**src/rtl/band_fir.sv**
```systemverilog
// band_fir - per-band FIR reader at the output of the sample queue.
//
// Consumes the left/right stream the queue emits while `sequencing` is high.
// Each sample is multiplied by the matching tap from an external synchronous
// coefficient ROM. The products are summed over up to NUM_TAPS taps, and one
// saturated left/right result pair is presented per sequence.
//
// Ports:
//   clk         system clock
//   rst_n       asynchronous active-low reset
//   sequencing  high for one cycle per sample being read from the queue
//   lft_smpl    signed left sample, valid the cycle after its sequencing cycle
//   rght_smpl   signed right sample, same timing as lft_smpl
//   coeff_addr  coefficient ROM read address
//   coeff       signed coefficient, valid the cycle after coeff_addr
//   lft_out     signed filtered left result, held between updates
//   rght_out    signed filtered right result, held between updates
//   valid       one-cycle pulse in the cycle lft_out/rght_out update
module band_fir #(
   parameter int NUM_TAPS = 1021
) (
   input  logic               clk,
   input  logic               rst_n,
   input  logic               sequencing,
   input  logic signed [15:0] lft_smpl,
   input  logic signed [15:0] rght_smpl,
   output logic        [9:0]  coeff_addr,
   input  logic signed [15:0] coeff,
   output logic signed [15:0] lft_out,
   output logic signed [15:0] rght_out,
   output logic               valid
);

   localparam logic [1:0]  IDLE  = 2'd0;
   localparam logic [1:0]  RUN   = 2'd1;
   localparam logic [1:0]  DRAIN = 2'd2;

   localparam logic [10:0] TAPS_C      = 11'(NUM_TAPS);
   localparam logic [9:0]  LAST_ADDR_C = 10'(NUM_TAPS - 1);

   logic [1:0]         state_r;
   logic [1:0]         state_nxt_s;
   logic [1:0]         drain_cnt_r;
   logic [10:0]        tap_cnt_r;
   logic               accept_s;
   logic               start_s;
   logic               drain_done_s;
   logic               st1_vld_r;
   logic               prod_vld_r;
   logic signed [31:0] prod_l_r;
   logic signed [31:0] prod_r_r;
   logic signed [41:0] acc_l_r;
   logic signed [41:0] acc_r_r;

   // Drop the 15 fractional bits (arithmetic shift) and clamp to 16-bit signed.
   function automatic logic signed [15:0] sat_shift(input logic signed [41:0] acc);
      logic signed [26:0] q;
      q = acc[41:15];
      if (q > 27'sd32767) begin
         sat_shift = 16'sh7FFF;
      end else if (q < -27'sd32768) begin
         sat_shift = 16'sh8000;
      end else begin
         sat_shift = q[15:0];
      end
   endfunction

   // Accept and handshake decode.
   // A tap is taken in IDLE or RUN only, and only until NUM_TAPS taps have been
   // taken, so overlong sequences add nothing.
   always_comb begin
      accept_s     = 1'b0;
      start_s      = 1'b0;
      drain_done_s = 1'b0;
      if (sequencing && (state_r != DRAIN) && (tap_cnt_r < TAPS_C)) begin
         accept_s = 1'b1;
      end else begin
         accept_s = 1'b0;
      end
      if ((state_r == IDLE) && sequencing) begin
         start_s = 1'b1;
      end else begin
         start_s = 1'b0;
      end
      if ((state_r == DRAIN) && (drain_cnt_r == 2'd2)) begin
         drain_done_s = 1'b1;
      end else begin
         drain_done_s = 1'b0;
      end
   end

   // Next-state logic.
   always_comb begin
      state_nxt_s = state_r;
      case (state_r)
         IDLE: begin
            if (sequencing) begin
               state_nxt_s = RUN;
            end else begin
               state_nxt_s = IDLE;
            end
         end
         RUN: begin
            if (sequencing) begin
               state_nxt_s = RUN;
            end else begin
               state_nxt_s = DRAIN;
            end
         end
         DRAIN: begin
            if (drain_done_s) begin
               state_nxt_s = IDLE;
            end else begin
               state_nxt_s = DRAIN;
            end
         end
         default: state_nxt_s = IDLE;
      endcase
   end

   // State register and drain counter.
   // The drain window counts the three cycles after the last tap: the RUN cycle
   // that sees sequencing low is count 0, and DRAIN holds counts 1 and 2. At
   // count 2 the final product has just landed in the accumulator.
   always_ff @(posedge clk or negedge rst_n) begin
      if (!rst_n) begin
         state_r     <= IDLE;
         drain_cnt_r <= 2'd0;
      end else begin
         state_r <= state_nxt_s;
         if ((state_r == RUN) && !sequencing) begin
            drain_cnt_r <= 2'd1;
         end else if (state_r == DRAIN) begin
            drain_cnt_r <= drain_cnt_r + 2'd1;
         end else begin
            drain_cnt_r <= 2'd0;
         end
      end
   end

   // Coefficient address: steps on every sequencing cycle, saturates on the last tap, parks at 0.
   always_ff @(posedge clk or negedge rst_n) begin
      if (!rst_n) begin
         coeff_addr <= 10'd0;
      end else if (sequencing && (state_r != DRAIN)) begin
         if (coeff_addr == LAST_ADDR_C) begin
            coeff_addr <= coeff_addr;
         end else begin
            coeff_addr <= coeff_addr + 10'd1;
         end
      end else begin
         coeff_addr <= 10'd0;
      end
   end

   // Accepted-tap counter.
   // It holds during RUN gaps and is otherwise cleared, so it is 0 whenever IDLE starts a sequence.
   always_ff @(posedge clk or negedge rst_n) begin
      if (!rst_n) begin
         tap_cnt_r <= 11'd0;
      end else if (accept_s) begin
         tap_cnt_r <= tap_cnt_r + 11'd1;
      end else if (state_r != RUN) begin
         tap_cnt_r <= 11'd0;
      end else begin
         tap_cnt_r <= tap_cnt_r;
      end
   end

   // Multiply stage: sample and coefficient arrive one cycle after the accept.
   always_ff @(posedge clk or negedge rst_n) begin
      if (!rst_n) begin
         st1_vld_r  <= 1'b0;
         prod_vld_r <= 1'b0;
         prod_l_r   <= 32'sd0;
         prod_r_r   <= 32'sd0;
      end else begin
         st1_vld_r  <= accept_s;
         prod_vld_r <= st1_vld_r;
         prod_l_r   <= lft_smpl * coeff;
         prod_r_r   <= rght_smpl * coeff;
      end
   end

   // Accumulate stage.
   // The accumulators are cleared on the edge that starts a sequence. The
   // previous sequence has fully drained by then.
   always_ff @(posedge clk or negedge rst_n) begin
      if (!rst_n) begin
         acc_l_r <= 42'sd0;
         acc_r_r <= 42'sd0;
      end else if (start_s) begin
         acc_l_r <= 42'sd0;
         acc_r_r <= 42'sd0;
      end else if (prod_vld_r) begin
         acc_l_r <= acc_l_r + 42'(prod_l_r);
         acc_r_r <= acc_r_r + 42'(prod_r_r);
      end else begin
         acc_l_r <= acc_l_r;
         acc_r_r <= acc_r_r;
      end
   end

   // Output registers load on the final drain cycle; valid pulses alongside.
   always_ff @(posedge clk or negedge rst_n) begin
      if (!rst_n) begin
         lft_out  <= 16'sd0;
         rght_out <= 16'sd0;
         valid    <= 1'b0;
      end else if (drain_done_s) begin
         lft_out  <= sat_shift(acc_l_r);
         rght_out <= sat_shift(acc_r_r);
         valid    <= 1'b1;
      end else begin
         lft_out  <= lft_out;
         rght_out <= rght_out;
         valid    <= 1'b0;
      end
   end

endmodule
```
**config.mk**
```make
export PLATFORM = asap7
export DESIGN_NAME = band_fir
export DESIGN_NICKNAME = d
export VERILOG_FILES = /design/src/rtl/band_fir.sv
export SDC_FILE = /design/constraint.sdc
export NUM_CORES = 2
export LEC_CHECK = 0
export BUFFER_PORTS_ARGS = -buffer_cell BUFx2_ASAP7_75t_R
export CORE_MARGIN = 2
export CORE_UTILIZATION = 45
export CORNER = BC
export CTS_BUF_LIST = BUFx4_ASAP7_75t_R BUFx8_ASAP7_75t_R
export CTS_CLUSTER_SIZE = 30
export DETAILED_ROUTE_END_ITERATION = 10
export GPL_TIMING_DRIVEN = 0
export PLACE_DENSITY = 0.61
export RECOVER_POWER = 100
export SYNTH_ARGS = -nofsm -noshare
export SYNTH_HDL_FRONTEND = slang
export SYNTH_SLANG_ARGS = --single-unit
```
**constraint.sdc**
```tcl
# times in ps, capacitances in fF
create_clock -name clk -period 980 [get_ports clk]
set_clock_uncertainty 15 [all_clocks]
set_input_delay 0 -clock clk [delete_from_list [all_inputs] [get_ports clk]]
set_output_delay 0 -clock clk [all_outputs]
set_load 1 [all_outputs]
```
**asap7_excerpts/config.mk**
```make
# Excerpt of asap7/config.mk
# A value set with ?= is a default, which the design's own settings replace.
export DONT_USE_CELLS          = *x1p*_ASAP7* *xp*_ASAP7*
export DONT_USE_CELLS          += SDF* ICG*
export IO_PLACER_H             ?= M4
export IO_PLACER_V             ?= M5
export PLACE_DENSITY ?= 0.60
export MIN_ROUTING_LAYER       ?= M2
export MIN_CLK_ROUTING_LAYER   ?= M4
export MAX_ROUTING_LAYER       ?= M7
```
**asap7_excerpts/tech.lef**
```lef
# Excerpt of asap7/lef/asap7_tech_1x_201209.lef
LAYER M1
  TYPE ROUTING ;
  DIRECTION VERTICAL ;
  PITCH 0.036 ;
  WIDTH 0.018 ;
END M1
LAYER M2
  TYPE ROUTING ;
  DIRECTION HORIZONTAL ;
  WIDTH 0.018 ;
  PITCH 0.045 0.036 ;
END M2
LAYER M3
  TYPE ROUTING ;
  DIRECTION VERTICAL ;
  PITCH 0.036 ;
  WIDTH 0.018 ;
END M3
LAYER M4
  TYPE ROUTING ;
  DIRECTION HORIZONTAL ;
  PITCH 0.048 ;
  WIDTH 0.024 ;
END M4
LAYER M5
  TYPE ROUTING ;
  DIRECTION VERTICAL ;
  PITCH 0.048 ;
  WIDTH 0.024 ;
END M5
LAYER M6
  TYPE ROUTING ;
  DIRECTION HORIZONTAL ;
  PITCH 0.064 ;
  WIDTH 0.032 ;
END M6
LAYER M7
  TYPE ROUTING ;
  DIRECTION VERTICAL ;
  PITCH 0.064 ;
  WIDTH 0.032 ;
  TYPE ROUTING ;
  DIRECTION VERTICAL ;
END M7
# Excerpt of asap7/lef/asap7sc7p5t_28_R_1x_220121a.lef
SITE asap7sc7p5t
  CLASS CORE ;
  SIZE 0.054 BY 0.270 ;
END asap7sc7p5t
```
**asap7_excerpts/setRC.tcl**
```tcl
# Excerpt of asap7/setRC.tcl
# kohm/um and fF/um, for estimates until the routed wires are extracted.
set_layer_rc -layer M2 -resistance 4.62311E-02 -capacitance 1.84542E-01
set_layer_rc -layer M3 -resistance 3.63251E-02 -capacitance 1.53955E-01
set_layer_rc -layer M4 -resistance 2.03083E-02 -capacitance 1.89434E-01
set_layer_rc -layer M5 -resistance 1.93005E-02 -capacitance 1.71593E-01
set_layer_rc -layer M6 -resistance 1.18619E-02 -capacitance 1.76146E-01
set_layer_rc -layer M7 -resistance 1.25311E-02 -capacitance 1.47030E-01
set_wire_rc -signal -resistance 3.23151E-02 -capacitance 1.73323E-01
set_wire_rc -clock -resistance 5.13971E-02 -capacitance 1.44549E-01
```
**asap7_excerpts/cells.lib**
```liberty
/* Parts of the Liberty data used for synthesis and timing (excerpt, values as in the source).
   Cells: for some kinds of gate, the type with the most instances after synthesis. It also covers
   part of the worst setup path after synthesis. Some of that path's arcs have their delay table,
   with only the index points near the path's slews and loads. Of an arc's conditions, only those
   that set its delay on the path are kept. All files have the units and conditions of the first.
   Other cells, attributes and tables are omitted. */
/* asap7/lib/NLDM/asap7sc7p5t_AO_RVT_FF_nldm_211120.lib.gz */
library (asap7sc7p5t_AO_RVT_FF_nldm_211120) {
  delay_model : table_lookup;
  capacitive_load_unit (1,ff);
  leakage_power_unit : "1pW";
  time_unit : "1ps";
  voltage_unit : "1V";
  input_threshold_pct_fall : 50;
  input_threshold_pct_rise : 50;
  nom_temperature : 0;
  nom_voltage : 0.77;
  output_threshold_pct_fall : 50;
  output_threshold_pct_rise : 50;
  slew_lower_threshold_pct_fall : 10;
  slew_lower_threshold_pct_rise : 10;
  slew_upper_threshold_pct_fall : 90;
  slew_upper_threshold_pct_rise : 90;
  operating_conditions (PVT_0P77V_0C) {
    process : 1;
    temperature : 0;
    voltage : 0.77;
  }
  lu_table_template (delay_template_7x7_x1) {
    variable_1 : input_net_transition;
    variable_2 : total_output_net_capacitance;
  }
  cell (AO211x2_ASAP7_75t_R) {
    area : 0.23328;
    pin (Y) {
      direction : output;
      function : "(A1 * A2) + (B) + (C)";
      timing () {
        related_pin : "A1";
        timing_sense : positive_unate;
        timing_type : combinational;
        cell_fall (delay_template_7x7_x1) {
          index_1 ("10, 20");
          index_2 ("1.44, 2.88, 5.76");
          values ( \
            "17.8614, 20.3371, 24.451", \
            "19.4688, 21.9459, 26.0763" \
          );
        }
      }
    }
    pin (A1) {
      direction : input;
      capacitance : 0.99904;
    }
    pin (A2) {
      direction : input;
      capacitance : 0.946684;
    }
    pin (B) {
      direction : input;
      capacitance : 0.903784;
    }
    pin (C) {
      direction : input;
      capacitance : 0.944065;
    }
  }
}
/* asap7/lib/NLDM/asap7sc7p5t_INVBUF_RVT_FF_nldm_220122.lib.gz */
library (asap7sc7p5t_INVBUF_RVT_FF_nldm_211120) {
  cell (INVx1_ASAP7_75t_R) {
    area : 0.04374;
    leakage_power () {
      value : 32.6162;
    }
    pin (Y) {
      direction : output;
      function : "!A";
    }
    pin (A) {
      direction : input;
      capacitance : 0.683716;
    }
  }
}
/* asap7/lib/NLDM/asap7sc7p5t_SIMPLE_RVT_FF_nldm_211120.lib.gz */
library (asap7sc7p5t_SIMPLE_RVT_FF_nldm_250407) {
  lu_table_template (delay_template_7x7) {
    variable_1 : input_net_transition;
    variable_2 : total_output_net_capacitance;
  }
  cell (AND2x2_ASAP7_75t_R) {
    area : 0.08748;
    cell_leakage_power : 91.3895;
    leakage_power () {
      value : 91.3895;
    }
    pin (Y) {
      direction : output;
      function : "(A * B)";
    }
    pin (A) {
      direction : input;
      capacitance : 0.565527;
    }
    pin (B) {
      direction : input;
      capacitance : 0.577011;
    }
  }
  cell (AND3x1_ASAP7_75t_R) {
    area : 0.08748;
    pin (Y) {
      direction : output;
      function : "(A * B * C)";
      timing () {
        related_pin : "B";
        timing_sense : positive_unate;
        timing_type : combinational;
        cell_fall (delay_template_7x7) {
          index_1 ("5, 10");
          index_2 ("0.72, 1.44, 2.88");
          values ( \
            "10.8454, 12.7687, 16.2732", \
            "12.4947, 14.4225, 17.9346" \
          );
        }
      }
    }
    pin (A) {
      direction : input;
      capacitance : 0.653322;
    }
    pin (B) {
      direction : input;
      capacitance : 0.612447;
    }
    pin (C) {
      direction : input;
      capacitance : 0.645417;
    }
  }
  cell (FAx1_ASAP7_75t_R) {
    area : 0.20412;
    cell_leakage_power : 145.43;
    leakage_power () {
      value : 145.43;
    }
    pin (CON) {
      direction : output;
      function : "(!A * !B) + (!A * !CI) + (!B * !CI)";
    }
    pin (SN) {
      direction : output;
      function : "(A * B * !CI) + (A * !B * CI) + (!A * B * CI) + (!A * !B * !CI)";
      timing () {
        related_pin : "CI";
        timing_sense : positive_unate;
        timing_type : combinational;
        when : "(!A * B)";
        cell_fall (delay_template_7x7) {
          index_1 ("5, 10");
          index_2 ("2.88, 5.76, 11.52");
          values ( \
            "53.402, 89.0951, 160.297", \
            "54.9027, 90.6886, 161.961" \
          );
        }
      }
    }
    pin (A) {
      direction : input;
      capacitance : 2.04328;
    }
    pin (B) {
      direction : input;
      capacitance : 2.24198;
    }
    pin (CI) {
      direction : input;
      capacitance : 1.65129;
    }
  }
  cell (OR3x1_ASAP7_75t_R) {
    area : 0.08748;
    pin (Y) {
      direction : output;
      function : "(A) + (B) + (C)";
      timing () {
        related_pin : "C";
        timing_sense : positive_unate;
        timing_type : combinational;
        cell_rise (delay_template_7x7) {
          index_1 ("10, 20");
          index_2 ("0.72, 1.44");
          values ( \
            "12.4113, 14.5187", \
            "14.7393, 16.8763" \
          );
        }
      }
    }
    pin (A) {
      direction : input;
      capacitance : 0.653695;
    }
    pin (B) {
      direction : input;
      capacitance : 0.613187;
    }
    pin (C) {
      direction : input;
      capacitance : 0.646268;
    }
  }
  cell (XNOR2x2_ASAP7_75t_R) {
    area : 0.16038;
    cell_leakage_power : 154.365;
    leakage_power () {
      value : 154.365;
    }
    pin (Y) {
      direction : output;
      function : "(A * B) + (!A * !B)";
      timing () {
        related_pin : "B";
        timing_sense : non_unate;
        timing_type : combinational;
        cell_rise (delay_template_7x7) {
          index_1 ("5, 10");
          index_2 ("1.44, 2.88, 5.76");
          values ( \
            "20.2804, 22.5535, 26.6155", \
            "21.748, 24.0141, 28.081" \
          );
        }
      }
    }
    pin (A) {
      direction : input;
      capacitance : 1.08224;
    }
    pin (B) {
      direction : input;
      capacitance : 1.01434;
    }
  }
}
/* asap7/lib/NLDM/asap7sc7p5t_SEQ_RVT_FF_nldm_220123.lib */
library (asap7sc7p5t_SEQ_RVT_FF_nldm_220123) {
  cell (DFFASRHQNx1_ASAP7_75t_R) {
    area : 0.37908;
    leakage_power () {
      value : 190.671;
    }
    pin (QN) {
      direction : output;
      function : "IQN";
    }
    pin (CLK) {
      direction : input;
      capacitance : 0.503152;
    }
    pin (D) {
      direction : input;
      capacitance : 0.623429;
    }
    pin (RESETN) {
      direction : input;
      capacitance : 0.802909;
    }
    pin (SETN) {
      direction : input;
      capacitance : 1.16446;
    }
    ff (IQN,IQNN) {
      clear : "!SETN";
      clocked_on : "CLK";
      next_state : "!D";
      preset : "!RESETN";
    }
  }
}
```
# --- Yosys cells after proc, flatten, opt, wreduce, memory -nomap -nowiden ---
# Cells that the tools add are included.
op_classes:
  n_mux: 22
  order_cmp: 5
  add_sub_neg: 5
  eq_ne: 7
  mul: 2
  n_reduce_logical: 9
ops:
  columns: ["op", "count"]
  rows:
  - ["42-bit 2-to-1 mux", 4]
  - ["42-bit by 32-bit adder with 42-bit output", 2]
  - ["16-bit by 16-bit multiplier with 32-bit output", 2]
  - ["16-bit 2-to-1 mux", 4]
  - ["27-bit by 16-bit > comparator with 1-bit output, second input constant", 2]
  - ["27-bit by 16-bit < comparator with 1-bit output, second input constant", 2]
  - ["11-bit 2-to-1 mux", 2]
  - ["10-bit 2-to-1 mux", 2]
  - ["11-bit by 1-bit adder with 11-bit output, second input constant", 1]
  - ["11-bit by 10-bit < comparator with 1-bit output, second input constant", 1]
  - ["10-bit by 1-bit adder with 10-bit output, second input constant", 1]
  - ["10-bit equality test, second input constant", 1]
  - ["2-bit 2-to-1 mux", 4]
  - ["2-bit case mux with 3 select lines", 1]
  - ["1-bit logical AND", 5]
  - ["1-bit 2-to-1 mux", 5]
  - ["2-bit equality test, second input constant", 2]
  - ["2-bit != test, second input constant", 2]
  - ["2-bit nonzero test", 2]
  - ["2-bit by 1-bit adder with 2-bit output, second input constant", 1]
  - ["2-bit by 1-bit equality test with 1-bit output, second input constant", 1]
  - ["2-bit logical NOT", 1]
  - ["2-bit by 1-bit != test with 1-bit output, second input constant", 1]
  - ["1-bit logical NOT", 1]
word_totals:
  word_cells: 63
  register_bits: 208

# --- Logic depth before layout (Yosys ltp) ---
depth:
  word_depth: 5
  ltp_mapped: 30
  mapped_depth_nobuf: 27

# --- Least setup slack after synthesis ---
# OpenSTA, ideal clock, no wires.
synth_timing:
  path_kind: "input to register"
  from: "input coeff[2]"
  to: "register prod_r_r[30]"
  path_buffers: 3
  t_required_ps: 950.3
  setup_time_ps: 14.7
  arrival_time_ps: 683.4
  slack_ps: 267.0
  cell_stages: 28
  cell_sequence: "BUFx2 -> BUFx2 -> BUFx2 -> AND2x2 -> FAx1 -> XOR2x2 -> AND3x1 -> FAx1 -> XOR2x2 -> OR3x1 -> AO21x1 -> INVx1 -> NOR2x1 -> FAx1 -> INVx1 -> FAx1 -> MAJx2 -> AO211x2 -> AO211x2 -> OA211x2 -> OR4x1 -> AND3x1 -> MAJx2 -> MAJx2 -> AO21x1 -> OA211x2 -> MAJx2 -> XNOR2x2"
synth_between:
  elab_chain_len: 1
synth_lines:
  columns: ["item", "line", "text"]
  rows:
  - ["start, declared", "28", "input logic signed [15:0] coeff,"]
  - ["16-bit by 16-bit multiplier with 32-bit output", "181", "prod_r_r <= rght_smpl * coeff;"]
  - ["end signal, assigned", "181", null]
  - ["end, declared", "51", "logic signed [31:0] prod_r_r;"]
# No other way between the ends.
# A chain may end at the register's enable or synchronous reset.

# --- Worst setup path after layout ---
layout_timing:
  from: "input coeff[1]"
  to: "register prod_r_r[30]"
# The elaborated chain is that of the path after synthesis.

# --- Cells and area after synthesis, for the excerpt's cell types ---
synth_cells_by_type:
  columns: ["lib_cell", "count", "total_area_um2"]
  rows:
  - ["INVx1", 844, 36.917]
  - ["AND2x2", 524, 45.840]
  - ["FAx1", 470, 95.936]
  - ["XNOR2x2", 250, 40.095]
  - ["DFFASRHQNx1", 207, 78.470]
  - ["AND3x1", 132, 11.547]
  - ["OR3x1", 116, 10.148]
  - ["AO211x2", 6, 1.400]
  - ["types not in the excerpt (35)", 1423, 151.851]
  - ["all cells", 3972, 472.202]

# --- Worst setup path after synthesis, arc by arc ---
# OpenSTA, ideal clock, no wires.
synth_launch:
  path_kind: "input to register"
  input_arrival_ps: 0.0
synth_path_arcs:
  columns: ["lib_cell", "pins", "edges", "in_slew_ps", "fanout", "load_cap_fF", "cell_delay_ps"]
  rows:
  - ["BUFx2", "A -> Y", "fall -> fall", 0.0, 10, 7.36, 19.7]
  - ["BUFx2", "A -> Y", "fall -> fall", 21.1, 10, 6.16, 24.9]
  - ["BUFx2", "A -> Y", "fall -> fall", 18.4, 10, 6.52, 24.6]
  - ["AND2x2", "A -> Y", "fall -> fall", 19.2, 1, 1.65, 19.9]
  - ["FAx1", "CI -> SN", "fall -> fall", 8.0, 5, 4.75, 77.5]
  - ["XOR2x2", "A -> Y", "fall -> rise", 69.9, 2, 1.89, 36.4]
  - ["AND3x1", "C -> Y", "rise -> rise", 11.7, 2, 3.29, 26.2]
  - ["FAx1", "B -> SN", "rise -> fall", 23.7, 2, 1.68, 43.6]
  - ["XOR2x2", "A -> Y", "fall -> rise", 32.3, 2, 2.01, 30.9]
  - ["OR3x1", "C -> Y", "rise -> rise", 11.6, 2, 1.28, 14.4]
  - ["AO21x1", "A2 -> Y", "rise -> rise", 11.5, 4, 2.91, 20.5]
  - ["INVx1", "A -> Y", "rise -> fall", 20.4, 2, 3.33, 15.5]
  - ["[4 not listed]", null, null, null, null, null, null]
  - ["MAJx2", "B -> Y", "fall -> fall", 32.4, 2, 2.22, 29.6]
  - ["AO211x2", "A1 -> Y", "fall -> fall", 11.5, 3, 2.52, 20.0]
  - ["AO211x2", "A1 -> Y", "fall -> fall", 10.4, 2, 0.98, 17.1]
  - ["OA211x2", "B -> Y", "fall -> fall", 6.6, 3, 1.88, 27.0]
  - ["OR4x1", "B -> Y", "fall -> fall", 12.4, 1, 0.60, 24.7]
  - ["AND3x1", "B -> Y", "fall -> fall", 9.8, 2, 2.16, 16.1]
  - ["MAJx2", "C -> Y", "fall -> fall", 12.9, 1, 1.08, 20.9]
  - ["MAJx2", "C -> Y", "fall -> fall", 8.9, 3, 2.79, 22.9]
  - ["AO21x1", "B -> Y", "fall -> fall", 13.0, 1, 0.43, 15.9]
  - ["OA211x2", "B -> Y", "fall -> fall", 5.9, 1, 1.08, 25.1]
  - ["MAJx2", "C -> Y", "fall -> fall", 10.3, 1, 0.92, 20.0]
  - ["XNOR2x2", "B -> Y", "fall -> rise", 8.5, 1, 0.62, 20.0]
synth_path_end:
  arrival_time_ps: 683.4
  t_required_ps: 950.3
  slack_ps: 267.0

==> results.md <==
- Run status: finished, final reports clean
- Core Box Area: 1040 um2
- Clk sink count: around 210
- Die Y: 36.4 um
- Commonest cells after routing, fill and taps aside: 844 x INVx1, 524 x AND2x2, 470 x FAx1, 298 x BUFx2, 250 x XNOR2x2
- Final ANT Viol Nets: 0
- CP max-delay cell: FAx1
- First-pass GRT wire length: 16.6 mm
- Vias in the first global route: about 30,000
- P&R area growth vs syn: 6.65%
- DRT Pass-1 Iters: 4
- HP Class: input pin to register
- DIE AREA: 1320 um2
- Top delay family on crit path: adder cells
- CTS tree: done
- Slew Limit Headroom: 0.232
- Fin Setup TNS: 0 ps
- Vias post-DR: 32,266
- Dpl hpwl: roughly 9 mm
- XOR/XNOR Fraction of Synth Area: 0.140
- Number of I/O pins: 94
- Bufs and invs on worst path: 7
- Rows: 119
- Post-synthesis instance total: 3,972
- Remaining DRCs: 0
- Peak per-stage delay on the critical path: 86 ps
- Post-CTS Setup Bufs: 0
- Commonest non-fill, non-tap cell in the layout: INVx1
- Port-buffer cells: 61
- Initial DRC Count: 887
- Asr flop ratio synth: 1.00
- Clk pin slew, worst setup/hold paths: 12 ps
- Max cap viols: 0
- Dpl cell area: between 400 and 500 um2
- Ant. Diodes: 0
- Slew @ Worst Pin: around 250 ps
- WP data required: 1012 ps
- Total Routed Length: 10.7 mm
- Chip Width: 36.4 um
- Yosys warning count: 1
- Worst-Skew Late Latency: between 60 and 70 ps
- Via density: 6.99
- CP Launch Type: input pin
- Synth Register Bits: 207
- Mapped Area: around 470 um2
- CP max FO: 10
- Post-CTS Resized: 0
- Largest net degree at the start of global routing: 72
- RSZ-0062 raised after global routing: false
- GP Congestion: 0.621
- Endpoints failing setup: 0
- Initial Utilization: 0.455
- Share of layout cells above drive strength 1: 0.393
- Post-Place Setup Slack: 164 ps
- Hold-fix buffers at CTS: 40
- Clk buf depth: 3
- Worst Setup End Kind: register
- WS Path Type: input pin to register
- Top FF cell, synth: DFFASRHQNx1
- Simple-gate share of the synthesized area: 0.238
- Number of buffers created by CTS: 24
- Final period demand of the worst path: 760 ps
- Netlist cell types: 43
- Compound-gate portion of the synthesized area: 0.106
- Main combinational cell family by area after synthesis: adder cells
- WL/cell: about 2.3 um
- Final max-slew violation count: 0
- Worst Path Arrival: ~790 ps
- Crit-path most repeated cell: BUFx2
- Overall routing resource usage: 0.0979
- Nets: 4,829
- Register area share after synthesis: 0.166
- Gr ovfl total: 0
- Adder-cell share of the synthesized area: 0.240
- Peak Freq: 1320 MHz
- Final worst slack: ~220 ps
- Final hold vios: 0
- CTS H-tree lvls: 1
- Tcrit/Tclk final: 0.776
- Mean area per synthesized cell: 0.119 um2
- Root buffer cell: BUFx8
- Design Area, Final: ~500 um2
-- cell families (layout without fill, tap and decap cells) --
family / after synthesis / after routing
adders and majority gates: 604 / 604
buffers and inverters: 1044 / 1187
xor gates and xnor gates: 411 / 411
DFF: 207 / 207
and+or+nand+nor: 1260 / 1260
other: 1 / 207
AOI/OAI and AO/OA: 445 / 445
-- cell usage after synthesis (all sizes together) (3+ instances only) --
cell type | instances | area [um2]
AND2 | 525 | 46.0
AND3 | 132 | 11.5
AND4 | 19 | 1.94
AND5 | 10 | 1.17
AO21 | 107 | 9.37
AO211 | 6 | 1.40
AO22 | 5 | 0.656
AO221 | 9 | 1.31
AO31 | 4 | 0.933
AO32 | 8 | 0.933
AOI21 | 25 | 2.92
AOI211 | 8 | 1.40
AOI22 | 3 | 0.437
BUF | 200 | 14.8
DFFASRHQN | 207 | 78.5
FA | 470 | 95.9
INV | 844 | 36.9
MAJ | 134 | 17.6
NAND2 | 177 | 15.5
NAND3 | 6 | 0.962
NOR2 | 115 | 10.1
NOR3 | 5 | 0.802
OA21 | 115 | 11.7
OA211 | 36 | 4.20
OA22 | 8 | 1.17
OAI21 | 93 | 10.8
OAI22 | 15 | 2.19
OR2 | 121 | 10.6
OR3 | 116 | 10.1
OR4 | 26 | 2.65
OR5 | 8 | 0.933
XNOR2 | 256 | 41.1
XOR2 | 155 | 24.9
-- registers in the layout, indices dropped and copies added, names as in the netlist --
register	cells
acc_l_r	42
acc_r_r	42
prod_l_r	32
prod_r_r	32
lft_out	16
rght_out	16
coeff_addr	10
tap_cnt_r	10
drain_cnt_r	2
state_r	2
prod_vld_r	1
st1_vld_r	1
valid	1
-- through the flow --
| step | instances | hold slack [ps] | util |
|---|---|---|---|
| 2_1_floorplan | 4178 | -31.9 | - |
| 3_3_place_gp | 4537 | 7.53 | 0.476 |
| 3_5_place_dp | 4540 | -4.32 | 0.477 |
| 4_1_cts | 4619 | 0.913 | 0.486 |
| 5_1_grt | 4619 | 3.20 | 0.485 |
| 6_report | 4619 | 6.02 | 0.485 |
-- worst reg2reg max path: cells and delay by family, from the launching register on --
family	cells	stage delay (ps)
DFF	1	50
and+or+nand+nor	4	94
buffers and inverters	1	16
adders and majority gates	5	120
xor gates and xnor gates	1	28
AOI/OAI and AO/OA	6	113
-- area by class of cell --
type	count	area (um2)
tie	207	9.05
multi-input combinational	2720	342
fill	5843	534
buffer	200	14.8
clock buffer	34	5.80
sequential	207	78.5
timing repair buffer	104	7.61
tap	298	8.69
inverter	844	36.9
clock inverter	5	0.335
-- layer usage --
metal,GRT usage,vias to the layer above,routed length [um]
M7,0,-,0
M6,0,0,6
M5,0.0117,2,177
M4,0.0199,129,990
M3,0.208,1656,5450
M2,0.235,18965,4040
M1,-,11514,-
-- worst paths after layout --
check,startpoint,endpoint,slack (ps),depth (start not counted)
worst max-delay path,coeff[1],prod_r_r[30],220,30
min in group asynchronous,rst_n,lft_out[9],9,7
max in group asynchronous,rst_n,acc_r_r[13],691,9
worst min register to register,st1_vld_r,prod_vld_r,16,1
worst max register to register,acc_l_r[0],acc_l_r[34],530,17
worst min-delay path,sequencing,state_r[1],6,8
Power is left out: the tool's default activity adds up to more than one toggle a clock period on the data nets, which glitch-free logic cannot reach.
